The PDK used here is IHP SG13G2 with a modified .lib file: the timing, capacitance and power values were changed, while the .lef, .gds and wire RC files are unchanged. All results below are for the modified .lib, and differ from what the original PDK gives.

<file path="src/rtl/button_conditioner.sv">
// N-channel push-button front end: two-flop synchroniser, debounce filter, one-cycle press pulse.
// Define BUTTON_AUTOREPEAT_EN to re-issue press pulses while a button stays held.
module button_conditioner #(
  parameter int N               = 4,
  parameter int DEBOUNCE_CYCLES = 4,
  parameter int REPEAT_DELAY    = 50000000,
  parameter int REPEAT_PERIOD   = 10000000
) (
  input  logic         Clk,
  input  logic         Rst,
  input  logic [N-1:0] bi,
  output logic [N-1:0] bo,
  output logic [N-1:0] level
);

  localparam int             CW       = $clog2(DEBOUNCE_CYCLES + 1);
  localparam logic [CW-1:0]  CNT_LAST = CW'(DEBOUNCE_CYCLES - 1);

  typedef enum logic [1:0] {IDLE, PRESS, HELD} state_t;

  if (N < 1 || DEBOUNCE_CYCLES < 1 || REPEAT_DELAY < 2 || REPEAT_PERIOD < 2) begin : g_bad_param
    $error("button_conditioner: parameter out of range");
  end

  logic [N-1:0] s1, s2;

  // NOTE: non-blocking assignments so every flop samples its pre-edge inputs.
  always_ff @(posedge Clk or posedge Rst) begin
    if (Rst) begin
      s1 <= '0;
      s2 <= '0;
    end else begin
      s1 <= bi;
      s2 <= s1;
    end
  end

  for (genvar g = 0; g < N; g++) begin : g_ch
    logic [CW-1:0] cnt;
    logic          level_q, bo_q, bo_nxt;
    logic          accept, rise, fall;
    state_t        state, state_nxt;

    assign accept   = (s2[g] != level_q) && (cnt == CNT_LAST);
    assign rise     = accept &  s2[g];
    assign fall     = accept & ~s2[g];
    assign level[g] = level_q;
    assign bo[g]    = bo_q;

    // Any edge where the synchronised input agrees with level restarts the count.
    always_ff @(posedge Clk or posedge Rst) begin
      if (Rst) begin
        cnt     <= '0;
        level_q <= 1'b0;
      end else if (s2[g] == level_q) begin
        cnt     <= '0;
      end else if (cnt == CNT_LAST) begin
        level_q <= s2[g];
        cnt     <= '0;
      end else begin
        cnt     <= cnt + 1'b1;
      end
    end

`ifdef BUTTON_AUTOREPEAT_EN
    localparam int            RMAX   = (REPEAT_DELAY > REPEAT_PERIOD) ? REPEAT_DELAY : REPEAT_PERIOD;
    localparam int            RW     = $clog2(RMAX);
    localparam logic [RW-1:0] R_DLY  = RW'(REPEAT_DELAY - 1);
    localparam logic [RW-1:0] R_PER  = RW'(REPEAT_PERIOD - 1);
    logic [RW-1:0] rcnt, rcnt_nxt;
`endif

    // NOTE: every output of this block gets a default first, so no latch is inferred.
    always_comb begin
      state_nxt = state;
      bo_nxt    = 1'b0;
`ifdef BUTTON_AUTOREPEAT_EN
      rcnt_nxt  = rcnt;
`endif
      case (state)
        IDLE: begin
          if (rise) begin
            state_nxt = PRESS;
            bo_nxt    = 1'b1;
`ifdef BUTTON_AUTOREPEAT_EN
            rcnt_nxt  = R_DLY;
`endif
          end
        end
        PRESS, HELD: begin
          if (fall) begin
            state_nxt = IDLE;
`ifdef BUTTON_AUTOREPEAT_EN
            rcnt_nxt  = '0;
`endif
          end else begin
            state_nxt = HELD;
`ifdef BUTTON_AUTOREPEAT_EN
            // Down-counter reaching zero marks the edge a repeat pulse is due.
            if (rcnt == '0) begin
              bo_nxt   = 1'b1;
              rcnt_nxt = R_PER;
            end else begin
              rcnt_nxt = rcnt - 1'b1;
            end
`endif
          end
        end
        default: state_nxt = IDLE;
      endcase
    end

    always_ff @(posedge Clk or posedge Rst) begin
      if (Rst) begin
        state <= IDLE;
        bo_q  <= 1'b0;
`ifdef BUTTON_AUTOREPEAT_EN
        rcnt  <= '0;
`endif
      end else begin
        state <= state_nxt;
        bo_q  <= bo_nxt;
`ifdef BUTTON_AUTOREPEAT_EN
        rcnt  <= rcnt_nxt;
`endif
      end
    end
  end

endmodule

</file>
<file path="config.mk">
export PLATFORM = ihp-sg13g2
export DESIGN_NAME = button_conditioner
export DESIGN_NICKNAME = d
export VERILOG_FILES = /design/src/rtl/button_conditioner.sv
export SDC_FILE = /design/constraint.sdc
export NUM_CORES = 1
export LEC_CHECK = 0
export BUFFER_PORTS_ARGS = -buffer_cell sg13g2_buf_2
export CORE_MARGIN = 25
export CORE_UTILIZATION = 35
export DETAILED_ROUTE_END_ITERATION = 12
export LIB_FILES = /design/modified/sg13g2_stdcell_typ_1p20V_25C.lib
export PLACE_DENSITY = 0.56
export SETUP_SLACK_MARGIN = 0.05
export SYNTH_ARGS = -nofsm -noshare
export SYNTH_HDL_FRONTEND = slang
export SYNTH_SLANG_ARGS = --single-unit
</file>
<file path="constraint.sdc">
create_clock -name Clk -period 1 [get_ports Clk]
set_clock_uncertainty 0.1 [all_clocks]
set_input_delay 0.05 -clock Clk [delete_from_list [all_inputs] [get_ports Clk]]
set_output_delay 0.05 -clock Clk [all_outputs]
set_load 0.02 [all_outputs]
</file>
<file path="ihp-sg13g2_excerpts/config.mk">
# From ihp-sg13g2/config.mk (excerpt)
# The design's config.mk overrides what is set with ?=.
export DONT_USE_CELLS += \
sg13g2_lgcp_1 \
sg13g2_sighold \
sg13g2_slgcp_1 \
sg13g2_dfrbp_2
export IO_PLACER_V ?= Metal2
export IO_PLACER_H ?= Metal3
export MIN_ROUTING_LAYER    ?= Metal2
export MAX_ROUTING_LAYER    ?= Metal5
</file>
<file path="ihp-sg13g2_excerpts/tech.lef">
# From ihp-sg13g2/lef/sg13g2_tech.lef (excerpt)
LAYER Metal1
  TYPE ROUTING ;
  DIRECTION HORIZONTAL ;
  PITCH 0.42 ;
  WIDTH 0.16 ;
END Metal1
LAYER Metal2
  TYPE ROUTING ;
  DIRECTION VERTICAL ;
  PITCH 0.48 ;
  WIDTH 0.20 ;
END Metal2
LAYER Metal3
  TYPE ROUTING ;
  DIRECTION HORIZONTAL ;
  PITCH 0.42 ;
  WIDTH 0.20 ;
END Metal3
LAYER Metal4
  TYPE ROUTING ;
  DIRECTION VERTICAL ;
  PITCH 0.48 ;
  WIDTH 0.20 ;
END Metal4
LAYER Metal5
  TYPE ROUTING ;
  DIRECTION HORIZONTAL ;
  PITCH 0.42 ;
  WIDTH 0.20 ;
END Metal5
# From ihp-sg13g2/lef/sg13g2_stdcell.lef (excerpt)
SITE CoreSite
  CLASS CORE ;
  SIZE 0.48 BY 3.78 ;
END CoreSite
</file>
<file path="ihp-sg13g2_excerpts/setRC.tcl">
# From ihp-sg13g2/setRC.tcl (excerpt)
# kohm/um and pF/um, for estimates until the routed wires are extracted.
set_layer_rc -layer Metal2 -resistance 2.53519E-03 -capacitance 1.69121E-04
set_layer_rc -layer Metal3 -resistance 1.54329E-03 -capacitance 1.82832E-04
set_layer_rc -layer Metal4 -resistance 6.31424E-04 -capacitance 1.66454E-04
set_layer_rc -layer Metal5 -resistance 6.84051E-04 -capacitance 8.57431E-05
set_wire_rc -signal -resistance 2.07259E-03 -capacitance 1.73072E-04
set_wire_rc -clock -resistance 2.48603E-03 -capacitance 1.44812E-04
</file>
<file path="ihp-sg13g2_excerpts/modified/cells.lib">
/* modified .lib (not the original values) */
/* Excerpt of the modified library that the flow read. It holds, for a selection of cell families,
   the type with the most total area after synthesis (run 1). Some cells of the worst setup path
   after layout (run 1) are included. Some of that path's arcs have their delay table, with only the
   index points near the path's slews and loads. Of an arc's conditions, only those that set its
   delay on the path are kept. Further tables are examples, with their first few index points only.
   Other cells, attributes and tables are omitted. */
/* /design/modified/sg13g2_stdcell_typ_1p20V_25C.lib (modified) */
library (sg13g2_stdcell_typ_1p20V_25C) {
  delay_model : table_lookup;
  capacitive_load_unit (1,pf);
  leakage_power_unit : "1pW";
  time_unit : "1ns";
  voltage_unit : "1V";
  input_threshold_pct_fall : 50;
  input_threshold_pct_rise : 50;
  nom_voltage : 1.2;
  output_threshold_pct_fall : 50;
  output_threshold_pct_rise : 50;
  slew_lower_threshold_pct_fall : 20;
  slew_lower_threshold_pct_rise : 20;
  slew_upper_threshold_pct_fall : 80;
  slew_upper_threshold_pct_rise : 80;
  power_lut_template (POWER_7x7ds1) {
    variable_1 : input_transition_time;
    variable_2 : total_output_net_capacitance;
  }
  lu_table_template (TIMING_DELAY_7x7ds1) {
    variable_1 : input_net_transition;
    variable_2 : total_output_net_capacitance;
  }
  power_lut_template (passive_POWER_7x1ds1) {
    variable_1 : input_transition_time;
  }
  cell (sg13g2_a21oi_1) {
    area : 9.072;
    cell_leakage_power : 62.9624;
    pin (Y) {
      direction : "output";
      function : "!((A1*A2)+B1)";
      timing () {
        related_pin : "A1";
        timing_sense : negative_unate;
        timing_type : combinational;
        cell_rise (TIMING_DELAY_7x7ds1) {
          index_1 ("0.0186, 0.0966");
          index_2 ("0.001, 0.0234, 0.039");
          values ( \
            "0.0394046, 0.150111, 0.225738", \
            "0.0610242, 0.177376, 0.25336" \
          );
        }
      }
    }
    pin (A1) {
      direction : "input";
      capacitance : 0.00358656;
    }
    pin (A2) {
      direction : "input";
      capacitance : 0.00362889;
    }
    pin (B1) {
      direction : "input";
      capacitance : 0.00342517;
    }
  }
  cell (sg13g2_and2_1) {
    area : 9.072;
    cell_leakage_power : 105.96;
    pin (X) {
      direction : "output";
      function : "(A*B)";
      timing () {
        related_pin : "A";
        timing_sense : positive_unate;
        timing_type : combinational;
        cell_rise (TIMING_DELAY_7x7ds1) {
          index_1 ("0.0186, 0.0966");
          index_2 ("0.001, 0.0234");
          values ( \
            "0.0411044, 0.0837508", \
            "0.0610621, 0.104312" \
          );
        }
      }
    }
    pin (A) {
      direction : "input";
      capacitance : 0.00363586;
    }
    pin (B) {
      direction : "input";
      capacitance : 0.00362665;
    }
  }
  cell (sg13g2_buf_1) {
    area : 7.2576;
    cell_leakage_power : 56.2617;
    pin (X) {
      direction : "output";
      function : "A";
      timing () {
        related_pin : "A";
        timing_sense : positive_unate;
        timing_type : combinational;
        cell_rise (TIMING_DELAY_7x7ds1) {
          index_1 ("0.0186, 0.0966");
          index_2 ("0.001, 0.0234, 0.039");
          values ( \
            "0.0332996, 0.0772611, 0.106457", \
            "0.0555928, 0.0999828, 0.129226" \
          );
        }
      }
    }
    pin (A) {
      direction : "input";
      capacitance : 0.00332718;
    }
  }
  cell (sg13g2_dfrbpq_1) {
    area : 48.9888;
    cell_leakage_power : 326.73;
    pin (Q) {
      direction : "output";
      function : "IQ";
      timing () {
        related_pin : "CLK";
        timing_sense : non_unate;
        timing_type : rising_edge;
        cell_rise (TIMING_DELAY_7x7ds1) {
          index_1 ("0.0186, 0.0966, 0.174");
          index_2 ("0.001, 0.0234, 0.039");
          values ( \
            "0.135991, 0.192754, 0.230439", \
            "0.168678, 0.225941, 0.263727", \
            "0.19101, 0.248168, 0.285944" \
          );
        }
      }
    }
    pin (CLK) {
      direction : "input";
      capacitance : 0.00376676;
      internal_power () {
        rise_power (passive_POWER_7x1ds1) {
          index_1 ("0.0186, 0.0966");
          values ( \
            "0.00994212, 0.00959445" \
          );
        }
      }
    }
    pin (D) {
      direction : "input";
      capacitance : 0.00193068;
    }
    pin (RESET_B) {
      direction : "input";
      capacitance : 0.00691786;
    }
    ff (IQ,IQN) {
      clear : "RESET_B'";
      clocked_on : "CLK";
      next_state : "D";
    }
  }
  cell (sg13g2_inv_1) {
    area : 5.4432;
    cell_leakage_power : 46.6224;
    pin (Y) {
      direction : "output";
      function : "!(A)";
      timing () {
        related_pin : "A";
        timing_sense : negative_unate;
        timing_type : combinational;
        cell_rise (TIMING_DELAY_7x7ds1) {
          index_1 ("0.0186, 0.0966, 0.174");
          index_2 ("0.001, 0.0234");
          values ( \
            "0.0178913, 0.0738603", \
            "0.0346551, 0.11082", \
            "0.0430296, 0.140096" \
          );
        }
      }
    }
    pin (A) {
      direction : "input";
      capacitance : 0.00398576;
    }
  }
  cell (sg13g2_mux2_1) {
    area : 18.144;
    cell_leakage_power : 98.5356;
    pin (X) {
      direction : "output";
      function : "(!S*A0)+(S*A1)";
      timing () {
        related_pin : "S";
        timing_sense : negative_unate;
        timing_type : combinational;
        when : "(A0 * !A1)";
        cell_fall (TIMING_DELAY_7x7ds1) {
          index_1 ("0.0186, 0.0966");
          index_2 ("0.001, 0.0234, 0.039");
          values ( \
            "0.153854, 0.227199, 0.2673", \
            "0.190911, 0.264177, 0.304413" \
          );
        }
      }
    }
    pin (A0) {
      direction : "input";
      capacitance : 0.00311422;
    }
    pin (A1) {
      direction : "input";
      capacitance : 0.00323076;
    }
    pin (S) {
      direction : "input";
      capacitance : 0.00565635;
    }
  }
  cell (sg13g2_nand2_2) {
    area : 10.8864;
    cell_leakage_power : 56.2082;
    pin (Y) {
      direction : "output";
      function : "!(A*B)";
      timing () {
        related_pin : "B";
        timing_sense : negative_unate;
        timing_type : combinational;
        cell_fall (TIMING_DELAY_7x7ds1) {
          index_1 ("0.0186, 0.0966");
          index_2 ("0.001, 0.0468");
          values ( \
            "0.0315274, 0.125194", \
            "0.0539142, 0.159944" \
          );
        }
      }
    }
    pin (A) {
      direction : "input";
      capacitance : 0.0082756;
    }
    pin (B) {
      direction : "input";
      capacitance : 0.00845543;
    }
  }
  cell (sg13g2_nor2_1) {
    area : 7.2576;
    cell_leakage_power : 35.6571;
    pin (Y) {
      direction : "output";
      function : "!(A+B)";
      internal_power () {
        related_pin : "B";
        rise_power (POWER_7x7ds1) {
          index_1 ("0.0186, 0.0966, 0.174");
          index_2 ("0.001, 0.0234");
          values ( \
            "0.00197527, 0.00234472", \
            "0.0019015, 0.00212074", \
            "0.00203776, 0.00210118" \
          );
        }
      }
    }
    pin (A) {
      direction : "input";
      capacitance : 0.00307109;
    }
    pin (B) {
      direction : "input";
      capacitance : 0.00294825;
    }
  }
  cell (sg13g2_nor2_2) {
    area : 10.8864;
    pin (Y) {
      direction : "output";
      function : "!(A+B)";
      timing () {
        related_pin : "B";
        timing_sense : negative_unate;
        timing_type : combinational;
        cell_rise (TIMING_DELAY_7x7ds1) {
          index_1 ("0.0186, 0.0966");
          index_2 ("0.001, 0.0234");
          values ( \
            "0.0236063, 0.0754811", \
            "0.0392045, 0.101264" \
          );
        }
      }
    }
    pin (A) {
      direction : "input";
      capacitance : 0.00586135;
    }
    pin (B) {
      direction : "input";
      capacitance : 0.00566036;
    }
  }
  cell (sg13g2_xnor2_1) {
    area : 14.5152;
    cell_leakage_power : 136.337;
    pin (Y) {
      direction : "output";
      function : "!(A^B)";
      timing () {
        related_pin : "A";
        timing_sense : non_unate;
        timing_type : combinational;
        cell_rise (TIMING_DELAY_7x7ds1) {
          index_1 ("0.0186, 0.0966, 0.174");
          index_2 ("0.001, 0.0234, 0.039");
          values ( \
            "0.0489565, 0.167773, 0.248712", \
            "0.073744, 0.196725, 0.277991", \
            "0.0891425, 0.22173, 0.303699" \
          );
        }
      }
      internal_power () {
        related_pin : "B";
        rise_power (POWER_7x7ds1) {
          index_1 ("0.0186, 0.0966");
          index_2 ("0.001, 0.0234, 0.039");
          values ( \
            "0.00930695, 0.00926827, 0.00905712", \
            "0.00891244, 0.00909689, 0.00905207" \
          );
        }
      }
    }
    pin (A) {
      direction : "input";
      capacitance : 0.0081516;
    }
    pin (B) {
      direction : "input";
      capacitance : 0.00737805;
    }
  }
}
</file>
# results with the modified .lib
; ---- After elaboration in Yosys (flattened, before gate mapping)
; Index checks and enable logic that the tools add are counted.
[totals]
output_inout_bits = 8
in_bits = 6
reg_bits = 36
[op_classes]
n_addsub = 4
muxes = 28
bitwise = 16
n_reduce_logical = 16
n_eq_ne = 24
[ops]
columns = cell, count
row1 = two-way mux 3 bit, 8
row2 = two-way mux 2 bit, 8
row3 = case mux 2 bit (2 select lines), 4
row4 = "adder 3 x 1 -> 3 bit, second input constant", 4
row5 = "equality test 3 x 2 -> 1 bit, second input constant", 4
row6 = AND 1 bit, 8
row7 = "equality test 2 x 1 -> 1 bit, second input constant", 4
row8 = "equality test 2 bit, second input constant", 4
row9 = logical NOT 2 bit, 4
row10 = two-way mux 1 bit, 8
row11 = "!= test 2 bit, second input constant", 4
row12 = inverter 1 bit, 8
row13 = AND reduction 2 bit, 4
row14 = OR reduction 2 bit, 4
row15 = equality test 1 bit, 4
row16 = logical AND 1 bit, 4
row17 = != test 1 bit, 4

; ---- Depth between registers and ports, before layout
; Gate-level depths: netlist (run 1).
[depth]
word_depth = 5
depth_mapped = 3
ltp_nobuf = 3

; ---- Worst setup path before layout (run 1)
; OpenSTA, ideal clock, no wires.
[synth_path]
path_kind = flip-flop to flip-flop
startpoint = register g_ch[1].cnt[0]
endpoint = register g_ch[1].level_q
path_buffers = 0
path_stages_with_launch = 4
setup_slack_ns = 0.303
synth_period_minus_slack_ns = 0.697
setup_ns = 0.108
t_arrival_ns = 0.490
cell_sequence = dfrbpq_1 -> nand2_2 -> nor2_2 -> mux2_1
[synth_between]
elab_chain_len = 2
[synth_lines]
columns = item, line_no
row1 = from (decl), 39  ; logic [CW-1:0] cnt;
row2 = from (signal assigned), 61  ; cnt <= cnt + 1'b1;
row3 = equality test 3 x 2 -> 1 bit, 57  ; end else if (cnt == CNT_LAST) begin
row4 = AND reduction 2 bit (no line), n/a
row5 = to (signal assigned), 58  ; level_q <= s2[g];
row6 = to (decl), 40  ; logic level_q, bo_q, bo_nxt;
; Every way passes these cells.
; A chain may end at the register's enable or synchronous reset.

; ---- Final worst setup path (run 1)
; Same ends and word-level chain as after synthesis.

; ---- Cells and area after synthesis (run 1), for the excerpt's cell types
[synth_cells_by_type]
columns = cell_type, count, total_area_um2
row1 = dfrbpq_1, 36, 1763.6
row2 = xnor2_1, 12, 174.2
row3 = nor2_1, 12, 87.1
row4 = and2_1, 8, 72.6
row5 = mux2_1, 4, 72.6
row6 = buf_1, 8, 58.1
row7 = nand2_2, 4, 43.5
row8 = nor2_2, 4, 43.5
row9 = a21oi_1, 4, 36.3
row10 = inv_1, 5, 27.2
row11 = types not in the excerpt (3), 12, 108.9
row12 = all cells, 109, 2487.5

; ---- Worst setup path after layout (run 1), arc by arc
; With extracted wires. A load is pins plus wire; the timer also models wire resistance, so a delay can differ from the table's value at that load.
[layout_path_start]
path_kind = flip-flop to flip-flop
launch_clock_arrival_ns = 0.1524
[layout_arcs]
columns = cell_type, pins, edges, input_wire_delay_ns, input_slew_ns, load_cap_pF, arc_delay_ns
row1 = dfrbpq_1, CLK->Q, rise->rise, 0.0000, 0.0294, 0.0232, 0.1967
row2 = nand2_2, B->Y, rise->fall, 0.0001, 0.0872, 0.0112, 0.0745
row3 = nor2_2, B->Y, fall->rise, 0.0001, 0.0487, 0.0205, 0.0780
row4 = mux2_1, S->X, rise->fall, 0.0002, 0.0780, 0.0029, 0.1883
[layout_capture]
t_arrival_ns = 0.6904
required_time_ns = 0.9503
setup_slack_ns = 0.2599

# results with the modified .lib
==> results of run 1 <==
cells by family after synthesis:
kind of cell | after synthesis | share of synthesized area [%]
compound gates | 4 | 1.46
xor+xnor | 12 | 7.00
buf+inv | 13 | 3.43
flops | 36 | 70.9
mux | 4 | 2.92
simple gates | 40 | 14.3
cells in the final DEF (no fill, tap or decap):
cell | netlist | routed
nand2_1 | 4 | 4
xnor2_1 | 12 | 12
inv_2 | 0 | 1
dfrbpq_1 | 36 | 36
nand2_2 | 4 | 4
dlygate4sd3_1 | 0 | 4
buf_1 | 8 | 7
buf_4 | 0 | 9
inv_1 | 5 | 8
mux2_1 | 4 | 4
nor2_2 | 4 | 4
nor4_1 | 4 | 4
and2_1 | 8 | 8
buf_2 | 0 | 13
nor2b_1 | 4 | 4
a21oi_1 | 4 | 4
nor2_1 | 12 | 12
area by class of cell:
| type | count | area, sq um | share of cell area [%] |
|---|---|---|---|
| sequential | 36 | 1760 | 62.6 |
| multi-input combinational | 60 | 639 | 22.7 |
| timing repair buffer | 24 | 234 | 8.31 |
| clock buffer | 9 | 131 | 4.64 |
| inverter | 5 | 29.0 | 1.03 |
| clock inverter | 4 | 21.8 | 0.773 |
registers in the layout (all words and copies together) (netlist names):
name,flops
g_ch.bo_q,4
g_ch.cnt,12
g_ch.level_q,4
g_ch.state,8
s1,4
s2,4
worst max-delay path, stage by stage, from the launching register on:
cell and delay (ns):
dfrbpq_1 0.20, nand2_2 0.07, nor2_2 0.08, mux2_1 0.19
power by group:
group	switching, W	internal (W)	total (W)
Sequential	0.000212	0.00214	0.00235
Combinational	0.000281	0.000327	0.000609
Clock	0.000404	0.000432	0.000836
Total	0.000898	0.00290	0.00379
repair_timing:
action / in CTS / in global routing
endpoints found under the hold margin: 4 / 0
setup endpoints to repair: 0 / 0
hold buffers: 4 / 0
stage by stage:
stage	instances	cell area [sq um]	hold WS, ns	utilization (%)
floorplan	109	2490	-0.0220	-
global placement	121	2600	0.0177	39.2
detailed placement	121	2600	0.0178	39.2
CTS	138	2820	0.00879	42.5
global route	138	2820	0.0102	42.5
finish	138	2820	0.0100	42.5
routing by layer:
metal   routed length, microns  vias to the layer above
Metal5                       0                        -
Metal3                    1380                        6
Metal4                      13                        0
Metal1                       -                      427
Metal2                    1550                      326
path summary, 6_finish.rpt:
path / slack, ns / to / start / cells after the start
min in group Clk: 0.07 / s2[1]$_DFF_PP0_ / s1[1]$_DFF_PP0_ / 0
min reg2reg: 0.07 / s2[1]$_DFF_PP0_ / s1[1]$_DFF_PP0_ / 0
max reg2reg: 0.26 / g_ch[1].level_q$_DFFE_PP0P_ / g_ch[1].cnt[0]$_DFF_PP0_ / 3
max: 0.26 / g_ch[1].level_q$_DFFE_PP0P_ / g_ch[1].cnt[0]$_DFF_PP0_ / 3
max in group asynchronous: 0.59 / s2[2]$_DFF_PP0_ / Rst / 3
min: 0.01 / g_ch[3].bo_q$_DFF_PP0_ / Rst / 2
==> results.txt, run 1 <==
- Run status: finished clean
- I/O Buffers: 13
- Starting density of the core: 37.5%
* Initial drt markers: 28
- In this run the vertical extent of the chip is 134 microns.
- Global routing consumed, on the Metal3 layer, 4.19% of the routing resources.
- Proportion of synthesized chip area in sequential cells: 70.9%
- Counting along the longest clock path gives a buffer depth of 2.
* Width of the die: 134 microns
- Net total in the final layout: 142
- Summed over all cells, the static leakage comes to 132 nW.
- Setup violations remaining at the end of the flow were counted as 0.
- For this run, the number of Yosys warnings is 1.
* Number of tapcells: 0
- Clock-pin slew was measured on the worst setup and hold paths at 0.03 ns.
* Crit end category: register
- Entering global routing, the biggest net connects 9 pins.
* Number of setup buffers added after CTS: 0
* Library cells used by synthesis: 13
- Detailed placement finished with a half-perimeter wire length of 2160 microns.
- Sorting the synthesized cells by how often they occur yields dfrbpq_1, nor2_1, xnor2_1.
* Power density normalized to cell area: 1350 nW/um^2
* Headroom to the max-slew limit: 92.7%
- The tree is rooted in a buf_4.
- During I/O placement, the number of pins put on the boundary was 14.
- After floorplanning, the core was sized to cover 6630 sq um.
* Number of buffers added by the clock tree synthesis step: 9
- Final Power: 0.00379 W
- In this run the mean area of a mapped cell was 22.8 sq um.
- The number of antenna violations at the first check in global routing was 0.
* Top-area cell type share of the netlist area: 70.9%
- Across the VDD grid, the largest voltage drop is 9810 uV.
* Full die area: 18000 sq um
- Total negative slack: 0 ns
* ANT cells: 0
- Cell with the most instances after synthesis: dfrbpq_1
- Critical path required time: 0.95 ns
- After synthesis the cells add up to 2490 sq um.
- The congestion estimate from routability-driven global placement came to 0.489.
- Wire length of the first global-routing pass: 4900 microns
- Sorting the synthesized cells by area gives the leading types as dfrbpq_1, xnor2_1, nor2_1, and2_1, mux2_1.
- Synthesis produced a netlist with a net count of 115.
- Transition time at the pin with the least slew margin: 0.184 ns
- Worst-path fanout max: 4
- In this run the worst hold path is classified as primary input to async pin.
- The number of global-route vias before repair came to 827.
* # rows: 21
- Final critical-path required period: 0.740 ns
- OpenSTA, run right after detailed placement, puts the worst setup slack at 0.265 ns.
- Number of clock sinks: 36
- The hold violation count in the final report is 0.
- Summed over all layers, the global routing overflow is 0.
- Resized Gates After CTS: 0
- Summed over all instances, the cell type with the most area after synthesis is dfrbpq_1.
- Setup repair after global routing missed its margin: false
- The post-route netlist has 22.5% of its cells at a drive strength greater than 1.
- Final setup margin: 0.260 ns
- Across the run, the number of max-cap violations was 0.
* Final-layout fill cell count: 390
* Portion of the clock cycle consumed by the worst path in the final layout: 74.0%
* Iteration count of the initial detailed-routing pass: 4
* Kind of critical path: register to register
- CTS tree: done
* Metal2 usage in global routing: 6.73%
* Element type at the critical path start: register
- Dividing the detail-routed via count by the number of cells gives 5.50.
* Average wire per standard cell: 21.3 microns
- At the later pin of the worst-skew pair, clock insertion delay measures 0.15 ns.
* Total number of vias: 759
- In this run the number of H-tree levels came out at 3.
* Critical path data arrival time: 0.69 ns
- Synthesis handed over a netlist of 109 instances.
- For this run, design rule violations remaining after detail routing come to 0.
* Global routing's busiest layer: Metal2
- Metal4 routing resource usage after global routing: 0%
* Routed wire length: 2940 microns
- Achievable clock frequency: 1350 MHz
* Flop and latch count out of synthesis: 36
- Final max-slew violation count: 0
* Overall routing resource usage: 2.66%
* Most frequently used flop master after synthesis: dfrbpq_1
* Count of nets left with antenna violations after detail routing: 0
- Pins over their fanout limit: 0
- Area growth from synthesis to layout: 13.3%
Power figures use the tool's default switching activity.
==> inputs of run 2 (changes only) <==
--- a/config.mk
+++ b/config.mk
@@ -10,7 +10,7 @@
 export CORE_UTILIZATION = 35
 export DETAILED_ROUTE_END_ITERATION = 12
 export LIB_FILES = /design/modified/sg13g2_stdcell_typ_1p20V_25C.lib
-export PLACE_DENSITY = 0.56
+export PLACE_DENSITY = 0.54
 export SETUP_SLACK_MARGIN = 0.05
 export SYNTH_ARGS = -nofsm -noshare
 export SYNTH_HDL_FRONTEND = slang
==> constraint.sdc (replaced) <==
create_clock -name Clk -period 0.8 [get_ports Clk]
set_clock_uncertainty 0.1 [all_clocks]
set_input_delay 0.04 -clock Clk [delete_from_list [all_inputs] [get_ports Clk]]
set_output_delay 0.04 -clock Clk [all_outputs]
set_load 0.02 [all_outputs]
# results with the modified .lib
==> run 2 against run 1 <==
  * Sequential share of layout area shrank 0.19 points
  * Die area stayed put
  * Critical path depth unchanged
  * Final area rose by 0.52%
  * Global-route usage is 0.24 points lower
  * Largest power group unchanged
  * Cell count increased by 0.72%
  * Setup slack got worse by 0.18 ns
==> results.txt, run 2 (synthesized netlist as in run 1, its figures left out) <==
- ANT cells: 0 (unchanged)
- Power density normalized to cell area: 1680 nW/um^2 (was 1350 nW/um^2)
- The CTS tree is done (unchanged).
- Routed wire length: 2770 microns (was 2940 microns)
* Achievable clock frequency: 1390 MHz (was 1350 MHz)
- Worst-path fanout max: 4 (unchanged)
- Final Non-Filler Cells: 139 (was 138)
- Crit end category: register (unchanged)
* Area growth from synthesis to layout: 13.9% (was 13.3%)
* Biggest cell delay along the critical path: 0.18 ns (was 0.20 ns)
- The average detailed-routed wire length per instance was 19.9 microns (was 21.3 microns).
- The maximum buffer depth of the clock tree came to 2 (unchanged).
* Metal3 wire len: 1310 microns (was 1380 microns)
* Final max-slew violation count: 0 (unchanged)
- Clock transition at the register clock pins on the worst setup and hold paths after CTS: 0.03 ns (about the same)
- Number of endpoints with negative hold slack in the final report: 0 (unchanged)
* DP Cell Count: 119 (was 121)
- Share of post-route cells with drive strength above 1: 25.2% (was 22.5%)
* Element type at the critical path start: register (unchanged)
- Critical path required time: 0.75 ns (was 0.95 ns)
- The overall track demand over capacity in global routing is 2.42% (was 2.66%).
* Pins over their fanout limit: 0 (unchanged)
* Iteration count of the initial detailed-routing pass: 4 (unchanged)
- The post-detailed-route count of antenna-violating nets came to 0 (unchanged).
* Flip-flop count of the largest register, all copies and words added: 12 (unchanged)
- The standard cell area after detailed placement is 2590 sq um (was 2600 sq um).
- Register with the most flip-flops: g_ch.cnt (unchanged)
- Final Power: 0.00475 W (was 0.00379 W)
- Number of clock sinks: 36 (unchanged)
* Worst-case register-to-register setup slack: 0.08 ns (was 0.26 ns)
- DRC errors left: 0 (unchanged)
* Endpoints failing setup: 0 (unchanged)
- The number of global-route vias before repair came to 824 (was 827).
- Most common cell after layout, fill and taps aside: dfrbpq_1 (unchanged)
- The number of DRC markers after the initial detailed-route iteration came to 20 (was 28).
- Average vias per placed instance: 5.37 (was 5.50)
- The normalized max-slew margin came to 93.1% (was 92.7%).
- Antenna violations before repair: 0 (unchanged)
- Starting density of the core: 37.5% (unchanged)
- Regs by FF count: g_ch.cnt: 12 flops, g_ch.state: 8 flops (unchanged).
* Width of the die: 134 microns (unchanged)
* # rows: 21 (unchanged)
- Number of placed I/O pins: 14 (unchanged)
- Kind of critical path: register to register (unchanged)
- The peak supply drop was 5910 uV (was 9810 uV).
- The clock period minus worst slack is 0.717 ns (was 0.740 ns).
* Worst path cell trace: nand2_2 -> nor2_2 -> mux2_1 (unchanged)
- Slowest library cell on the worst path: dfrbpq_1 (unchanged)
* Total of max-cap violations: 0 (unchanged)
- Run status: finished clean (unchanged)
- Setup repair after global routing missed its margin: true (was false).
- Maximum number of pins on one net before global-route repair: 9 (unchanged)
- Combined flip-flop and latch cell area: 1770 sq um (was 1760 sq um)
* H-Tree Depth: 3 (unchanged)
- The number of nets at the end of the flow came to 143 (was 142).
- Wire length of the first global-routing pass: 4600 microns (was 4900 microns)
- Total number of vias: 746 (was 759)
* Metal2 layer wirelength in the final routing: 1460 microns (was 1550 microns)
* Full die area: 18000 sq um (unchanged)
* Core footprint: 6630 sq um (unchanged)
* Footprint of the multi-input gates: 639 sq um (unchanged)
- The fraction of the cycle the final worst path needs is 89.6% (was 74.0%).
- Path type of the worst min-delay path: primary input to async pin (unchanged)
* Length of routed Metal4 wiring: 0 microns (was 13 microns)
* Critical path data arrival time: 0.67 ns (was 0.69 ns)
* Most frequent cells in the layout: dfrbpq_1, buf_2, xnor2_1, nor2_1, buf_4 (unchanged)
* DP Worst Slack: 0.0544 ns (was 0.265 ns)
- Number of buffers added by the clock tree synthesis step: 9 (unchanged)
- The remaining global-route overflow came to 0 (unchanged).
* Design area: 2830 sq um (was 2820 sq um)
- I/O Buffers: 13 (unchanged)
- The highest metal layer with signal wires was Metal3 (was Metal4).
- The transition at the pin with the smallest max-transition slack came to 0.172 ns (was 0.184 ns).
- Clock root cell: buf_4 (unchanged)
* Pleak: 132 nW (about the same)
* Final GP Congestion: 0.478 (was 0.489)
* Total negative slack: 0 ns (unchanged)
- The post-DP HPWL came to 2000 microns (was 2160 microns).
- The tap cell instance count is 0 (unchanged).
- Die extent in y: 134 microns (unchanged)
* Final setup margin: 0.0829 ns (was 0.260 ns)
- Final-layout fill cell count: 382 (was 390)
- Worst-skew pair later-pin latency: 0.15 ns (about the same)
run 2: final cells by class:
type | count | area share, %
flip-flops and latches | 36 | 62.4
repair buffers | 25 | 8.65
inverters | 5 | 1.02
clock buffers | 9 | 4.61
multi-input cells | 60 | 22.5
clock inverters | 4 | 0.769
run 2: metal layers:
layer	global-route usage, %	vias to the layer above
Metal2	5.75	318
Metal4	0	0
Metal5	0	-
Metal1	-	428
Metal3	4.11	0
run 2: what timing repair did:
action / 4_1_cts / 5_1_grt
hold buffers: 4 / 0
hold endpoints to repair: 4 / 0
setup endpoints to repair: 1 / 3
pin swaps: 1 / 1
setup buffers: 1 / 2
gates resized for setup: 0 / 2
run 2: through the flow:
stage	util, %	hold slack (ns)
after CTS	42.4	0.0192
after global placement	39.1	0.00824
after detailed placement	39.1	0.00799
after global routing	42.7	0.0167
final	42.7	0.0137
after floorplan	-	-0.0320
run 2: final timing paths:
check,to,startpoint,cells after the start
worst min-delay path,g_ch[1].cnt[2]$_DFF_PP0_,Rst,2
worst min register to register,s2[0]$_DFF_PP0_,s1[0]$_DFF_PP0_,0
min in group Clk,s2[0]$_DFF_PP0_,s1[0]$_DFF_PP0_,0
worst max register to register,g_ch[3].level_q$_DFFE_PP0P_,g_ch[3].cnt[1]$_DFF_PP0_,3
worst max-delay path,g_ch[3].level_q$_DFFE_PP0P_,g_ch[3].cnt[1]$_DFF_PP0_,3
max in group asynchronous,s1[1]$_DFF_PP0_,Rst,3
run 2: report_power, final:
group	internal (W)	switching, W	total [W]
registers	0.00268	0.000261	0.00294
logic	0.000422	0.000346	0.000768
clock network	0.000540	0.000504	0.00104
total	0.00364	0.00111	0.00475
run 2: worst max-delay path, delay by kind of cell (launching register included):
kind | cells | cell delay [ns]
simple gates | 2 | 0.14
mux | 1 | 0.18
flops | 1 | 0.18
==> inputs of run 3 (changes only) <==
--- a/config.mk
+++ b/config.mk
@@ -5,12 +5,13 @@
 export SDC_FILE = /design/constraint.sdc
 export NUM_CORES = 1
 export LEC_CHECK = 0
+export ABC_AREA = 1
 export BUFFER_PORTS_ARGS = -buffer_cell sg13g2_buf_2
 export CORE_MARGIN = 25
 export CORE_UTILIZATION = 35
 export DETAILED_ROUTE_END_ITERATION = 12
 export LIB_FILES = /design/modified/sg13g2_stdcell_typ_1p20V_25C.lib
-export PLACE_DENSITY = 0.54
+export PLACE_DENSITY = 0.53
 export SETUP_SLACK_MARGIN = 0.05
 export SYNTH_ARGS = -nofsm -noshare
 export SYNTH_HDL_FRONTEND = slang
# results with the modified .lib
==> run 3 against run 2 <==
  * Power down 0.56%
  * Cell count up 22%
  * Via count up 21%
  * Maximum frequency up 6.1%
  * Wire length up 14%
  * Final area up 4.2%
  * Area after synthesis up 5.3%
  * Clock-buffer cell count unchanged
  * Utilization down 1.4 points
  * Largest cell class unchanged
==> results.txt, run 3 <==
- Run status: finished clean (unchanged).
- The initial core utilization came to 36.6% (was 37.5%).
- The number of nets produced by synthesis came to 147 (was 115).
- The total via count after detailed routing was 901 (was 746).
- Synth area leaders: dfrbpq_1, nor2_1, nor2b_1, nor3_1, nor2_2 (was dfrbpq_1, xnor2_1, nor2_1, and2_1, mux2_1)
- Endpoints failing setup: 0 (unchanged)
* Yosys synthesis warning count: 1 (unchanged)
- The worst setup path endpoint was g_ch[2].level_q$_DFFE_PP0P_ (was g_ch[3].level_q$_DFFE_PP0P_).
* Critical path required time: 0.70 ns (was 0.75 ns)
* Worst-case reg-to-reg path depth: 3 (unchanged)
- Top-area cell type share of the netlist area: 67.4% (was 70.9%)
- The overall track demand over capacity in global routing is 2.73% (was 2.42%).
* Most common cell after layout, fill and taps aside: dfrbpq_1 (unchanged)
- Routed wire length: 3150 microns (was 2770 microns)
* Switching power of the nets: 0.00114 W (was 0.00111 W)
* Register with the most flip-flops: g_ch.cnt (unchanged)
- Final max-slew violation count: 0 (unchanged)
* Number of buffers added by the clock tree synthesis step: 9 (unchanged)
- The number of max-fanout violations in the final report came to 0 (unchanged).
- The power density over cell area was 1600 nW/um^2 (was 1680 nW/um^2).
* Cell with the most instances after synthesis: dfrbpq_1 (unchanged)
* Portion of the clock cycle consumed by the worst path in the final layout: 84.5% (was 89.6%)
- The share of layout cells above drive strength 1 is 23.1% (was 25.2%).
* Most frequent cells in the layout: dfrbpq_1, nor2_1, nor3_1, nor2b_1, buf_2 (was dfrbpq_1, buf_2, xnor2_1, nor2_1, buf_4)
- Kind of critical path: primary input to async pin (was register to register)
* I/O Buffers: 13 (unchanged)
- Net total in the final layout: 173 (was 143)
- The prevailing post-synth register cell is dfrbpq_1 (unchanged).
- Metal3 wire len: 1480 microns (was 1310 microns)
* DRC errors left: 0 (unchanged)
* Wire length of the first global-routing pass: 5230 microns (was 4600 microns)
* Global-route congestion overflow total: 0 (unchanged)
* Average vias per placed instance: 5.33 (was 5.37)
- Regs by FF count: g_ch.cnt: 12 flops, g_ch.state: 8 flops (unchanged).
- The width of the die came to 136 microns (was 134 microns).
- Count of nets left with antenna violations after detail routing: 0 (unchanged)
- Achievable clock frequency: 1480 MHz (was 1390 MHz)
* Die extent in y: 136 microns (was 134 microns)
- Top sig layer: Metal3 (unchanged)
* Maximum number of pins on one net before global-route repair: 9 (unchanged)
- Antenna violations before repair: 0 (unchanged)
- The layout overhead on the synthesized area came to 12.7% (was 13.9%).
* Critical path data arrival time: 0.58 ns (was 0.67 ns)
- Clock transition at the register clock pins on the worst setup and hold paths after CTS: 0.03 ns (about the same)
* Share of total power in combinational logic: 16.1% (was 16.2%)
- Number of endpoints with negative hold slack in the final report: 0 (unchanged)
* CTS tree: done (unchanged)
- The number of distinct library cells after synthesis is 11 (was 13).
* Worst-case register-to-register setup slack: 0.18 ns (was 0.08 ns)
- Full die area: 18600 sq um (was 18000 sq um)
- Flip-flop count of the largest register, all copies and words added: 12 (unchanged)
- Initial drt markers: 29 (was 20)
- The area used by multi-input combinational logic was 719 sq um (was 639 sq um).
* Syn Std Cell Area: 2620 sq um (was 2490 sq um)
- The timing startpoint of the critical path is Rst (was g_ch[3].cnt[1]$_DFF_PP0_).
- The antenna diode count is 0 (unchanged).
- Synth area leader: dfrbpq_1 (unchanged)
* Clock root cell: buf_4 (unchanged)
- Number of placed I/O pins: 14 (unchanged)
* Path type of the worst min-delay path: register to register (was primary input to async pin)
- The portion of total power attributed to sequential cells came to 61.7% (was 61.9%).
- Worst R2R End: g_ch[1].cnt[2]$_DFF_PP0_ (was g_ch[3].level_q$_DFFE_PP0P_)
- The number of detailed-routing iterations run before antenna repair is 3 (was 4).
- The standby leakage power was 142 nW (was 132 nW).
- The flop and latch count out of synthesis was 36 (unchanged).
- The storage element area came to 1760 sq um (was 1770 sq um).
- Length of routed Metal4 wiring: 0 microns (unchanged)
- Transition time at the pin with the least slew margin: 0.191 ns (was 0.172 ns)
* Number of setup buffers added after CTS: 0 (was 1)
- The post-synthesis area per instance was 18.6 sq um (was 22.8 sq um).
- Critical R2R Launch: g_ch[1].level_q$_DFFE_PP0P_ (was g_ch[3].cnt[1]$_DFF_PP0_)
- Worst IR drop on VDD: 7950 uV (was 5910 uV)
- Crit end category: async pin (was register)
- The maximum buffer depth of the clock tree is 2 (unchanged).
* Worst-skew pair later-pin latency: 0.15 ns (about the same)
* Setup repair after global routing missed its margin: false (was true)
- Number of tapcells: 0 (unchanged)
* Metal2 layer wirelength in the final routing: 1670 microns (was 1460 microns)
* Average wire per standard cell: 18.7 microns (was 19.9 microns)
- The normalized max-slew margin was 92.4% (was 93.1%).
* Total of max-cap violations: 0 (unchanged)
- The worst slack on hold paths is 0.0691 ns (was 0.0137 ns).
* Final critical-path required period: 0.676 ns (was 0.717 ns)
- Number of global-route vias before repair: 955 (was 824)
* # rows: 22 (was 21)
- Post-synth top cells: dfrbpq_1, nor2_1, nor2b_1, nor3_1, inv_1 (was dfrbpq_1, nor2_1, xnor2_1)
- Synthesized instance count: 141 (was 109)
- The register area share after synthesis was 67.4% (was 70.9%).
- Internal power: 0.00358 W (was 0.00364 W)
- The kind of start point of the critical path is a primary input (was register).
- Final-layout fill cell count: 443 (was 382)
* Worst-path fanout max: 8 (was 4)
- The core area came to 7150 sq um (was 6630 sq um).
* Fraction of power spent switching nets: 24.2% (was 23.4%)
- The number of levels the H-tree was split into was 3 (unchanged).
- Final HPWL DP: 2350 microns (was 2000 microns)
* Resized Gates After CTS: 0 (unchanged)
- The global placement routability congestion is 0.445 (was 0.478).
- The number of sinks handled by clock tree synthesis is 36 (unchanged).
- The total negative slack is 0 ns (unchanged).
* Relative contribution of the clock network to total power: 22.2% (was 22.0%)
run 3: power by group through the flow:
stage	clock, W	sequential [W]	combinational [W]
2_1_floorplan	0	0.00289	0.000606
3_3_place_gp	0	0.00292	0.000737
3_5_place_dp	0	0.00294	0.000749
4_1_cts	0.00109	0.00292	0.000776
5_1_grt	0.00117	0.00296	0.000857
6_report	0.00105	0.00292	0.000761
run 3: kinds of logic (layout without fill, tap and decap cells):
| family | Yosys count | count (layout) | synth area share (%) |
|---|---|---|---|
| AND/OR/NAND/NOR | 84 | 84 | 27.4 |
| flip-flops | 36 | 36 | 67.4 |
| buffers and inverters | 21 | 49 | 5.20 |
run 3: area by class of cell:
| type | count | share of cell area, % |
|---|---|---|
| inverters | 13 | 2.71 |
| clock buffers | 9 | 4.43 |
| clock inverters | 4 | 0.738 |
| multi-input cells | 84 | 24.4 |
| flip-flops and latches | 36 | 59.8 |
| repair buffers | 23 | 8.00 |
run 3: worst min path at each step:
stage	endpoint	startpoint	cells past startpoint
finish	s2[2]$_DFF_PP0_	s1[2]$_DFF_PP0_	0
global route	s2[1]$_DFF_PP0_	s1[1]$_DFF_PP0_	0
CTS	s2[2]$_DFF_PP0_	s1[2]$_DFF_PP0_	0
detailed placement	s1[2]$_DFF_PP0_	bi[2]	1
global placement	s1[3]$_DFF_PP0_	bi[3]	1
floorplan	s1[0]$_DFF_PP0_	bi[0]	0
run 3: metrics by stage:
stage               power (W)  setup slack [ns]  cells  util [%]  area, sq um
floorplan             0.00350             0.133    141         -         2620
global placement      0.00366             0.199    151      38.0         2720
detailed placement    0.00369             0.179    151      38.0         2720
CTS                   0.00478             0.124    169      41.3         2950
global route          0.00499             0.105    169      41.3         2950
finish                0.00473             0.124    169      41.3         2950
run 3: worst max-delay path, stage by stage:
cell and delay [ns]:
dlygate4sd3_1 0.24, buf_2 0.05, inv_2 0.07, buf_1 0.18
run 3: timing repair:
action,CTS,global route
endpoints found under the setup margin,0,0
hold buffers,5,0
hold endpoints to repair,6,0
run 3: routing by layer:
metal   global-route usage (%)  up-vias
Metal4                       0        0
Metal2                    6.61      387
Metal3                    4.53        0
Metal5                       0        -
Metal1                       -      514
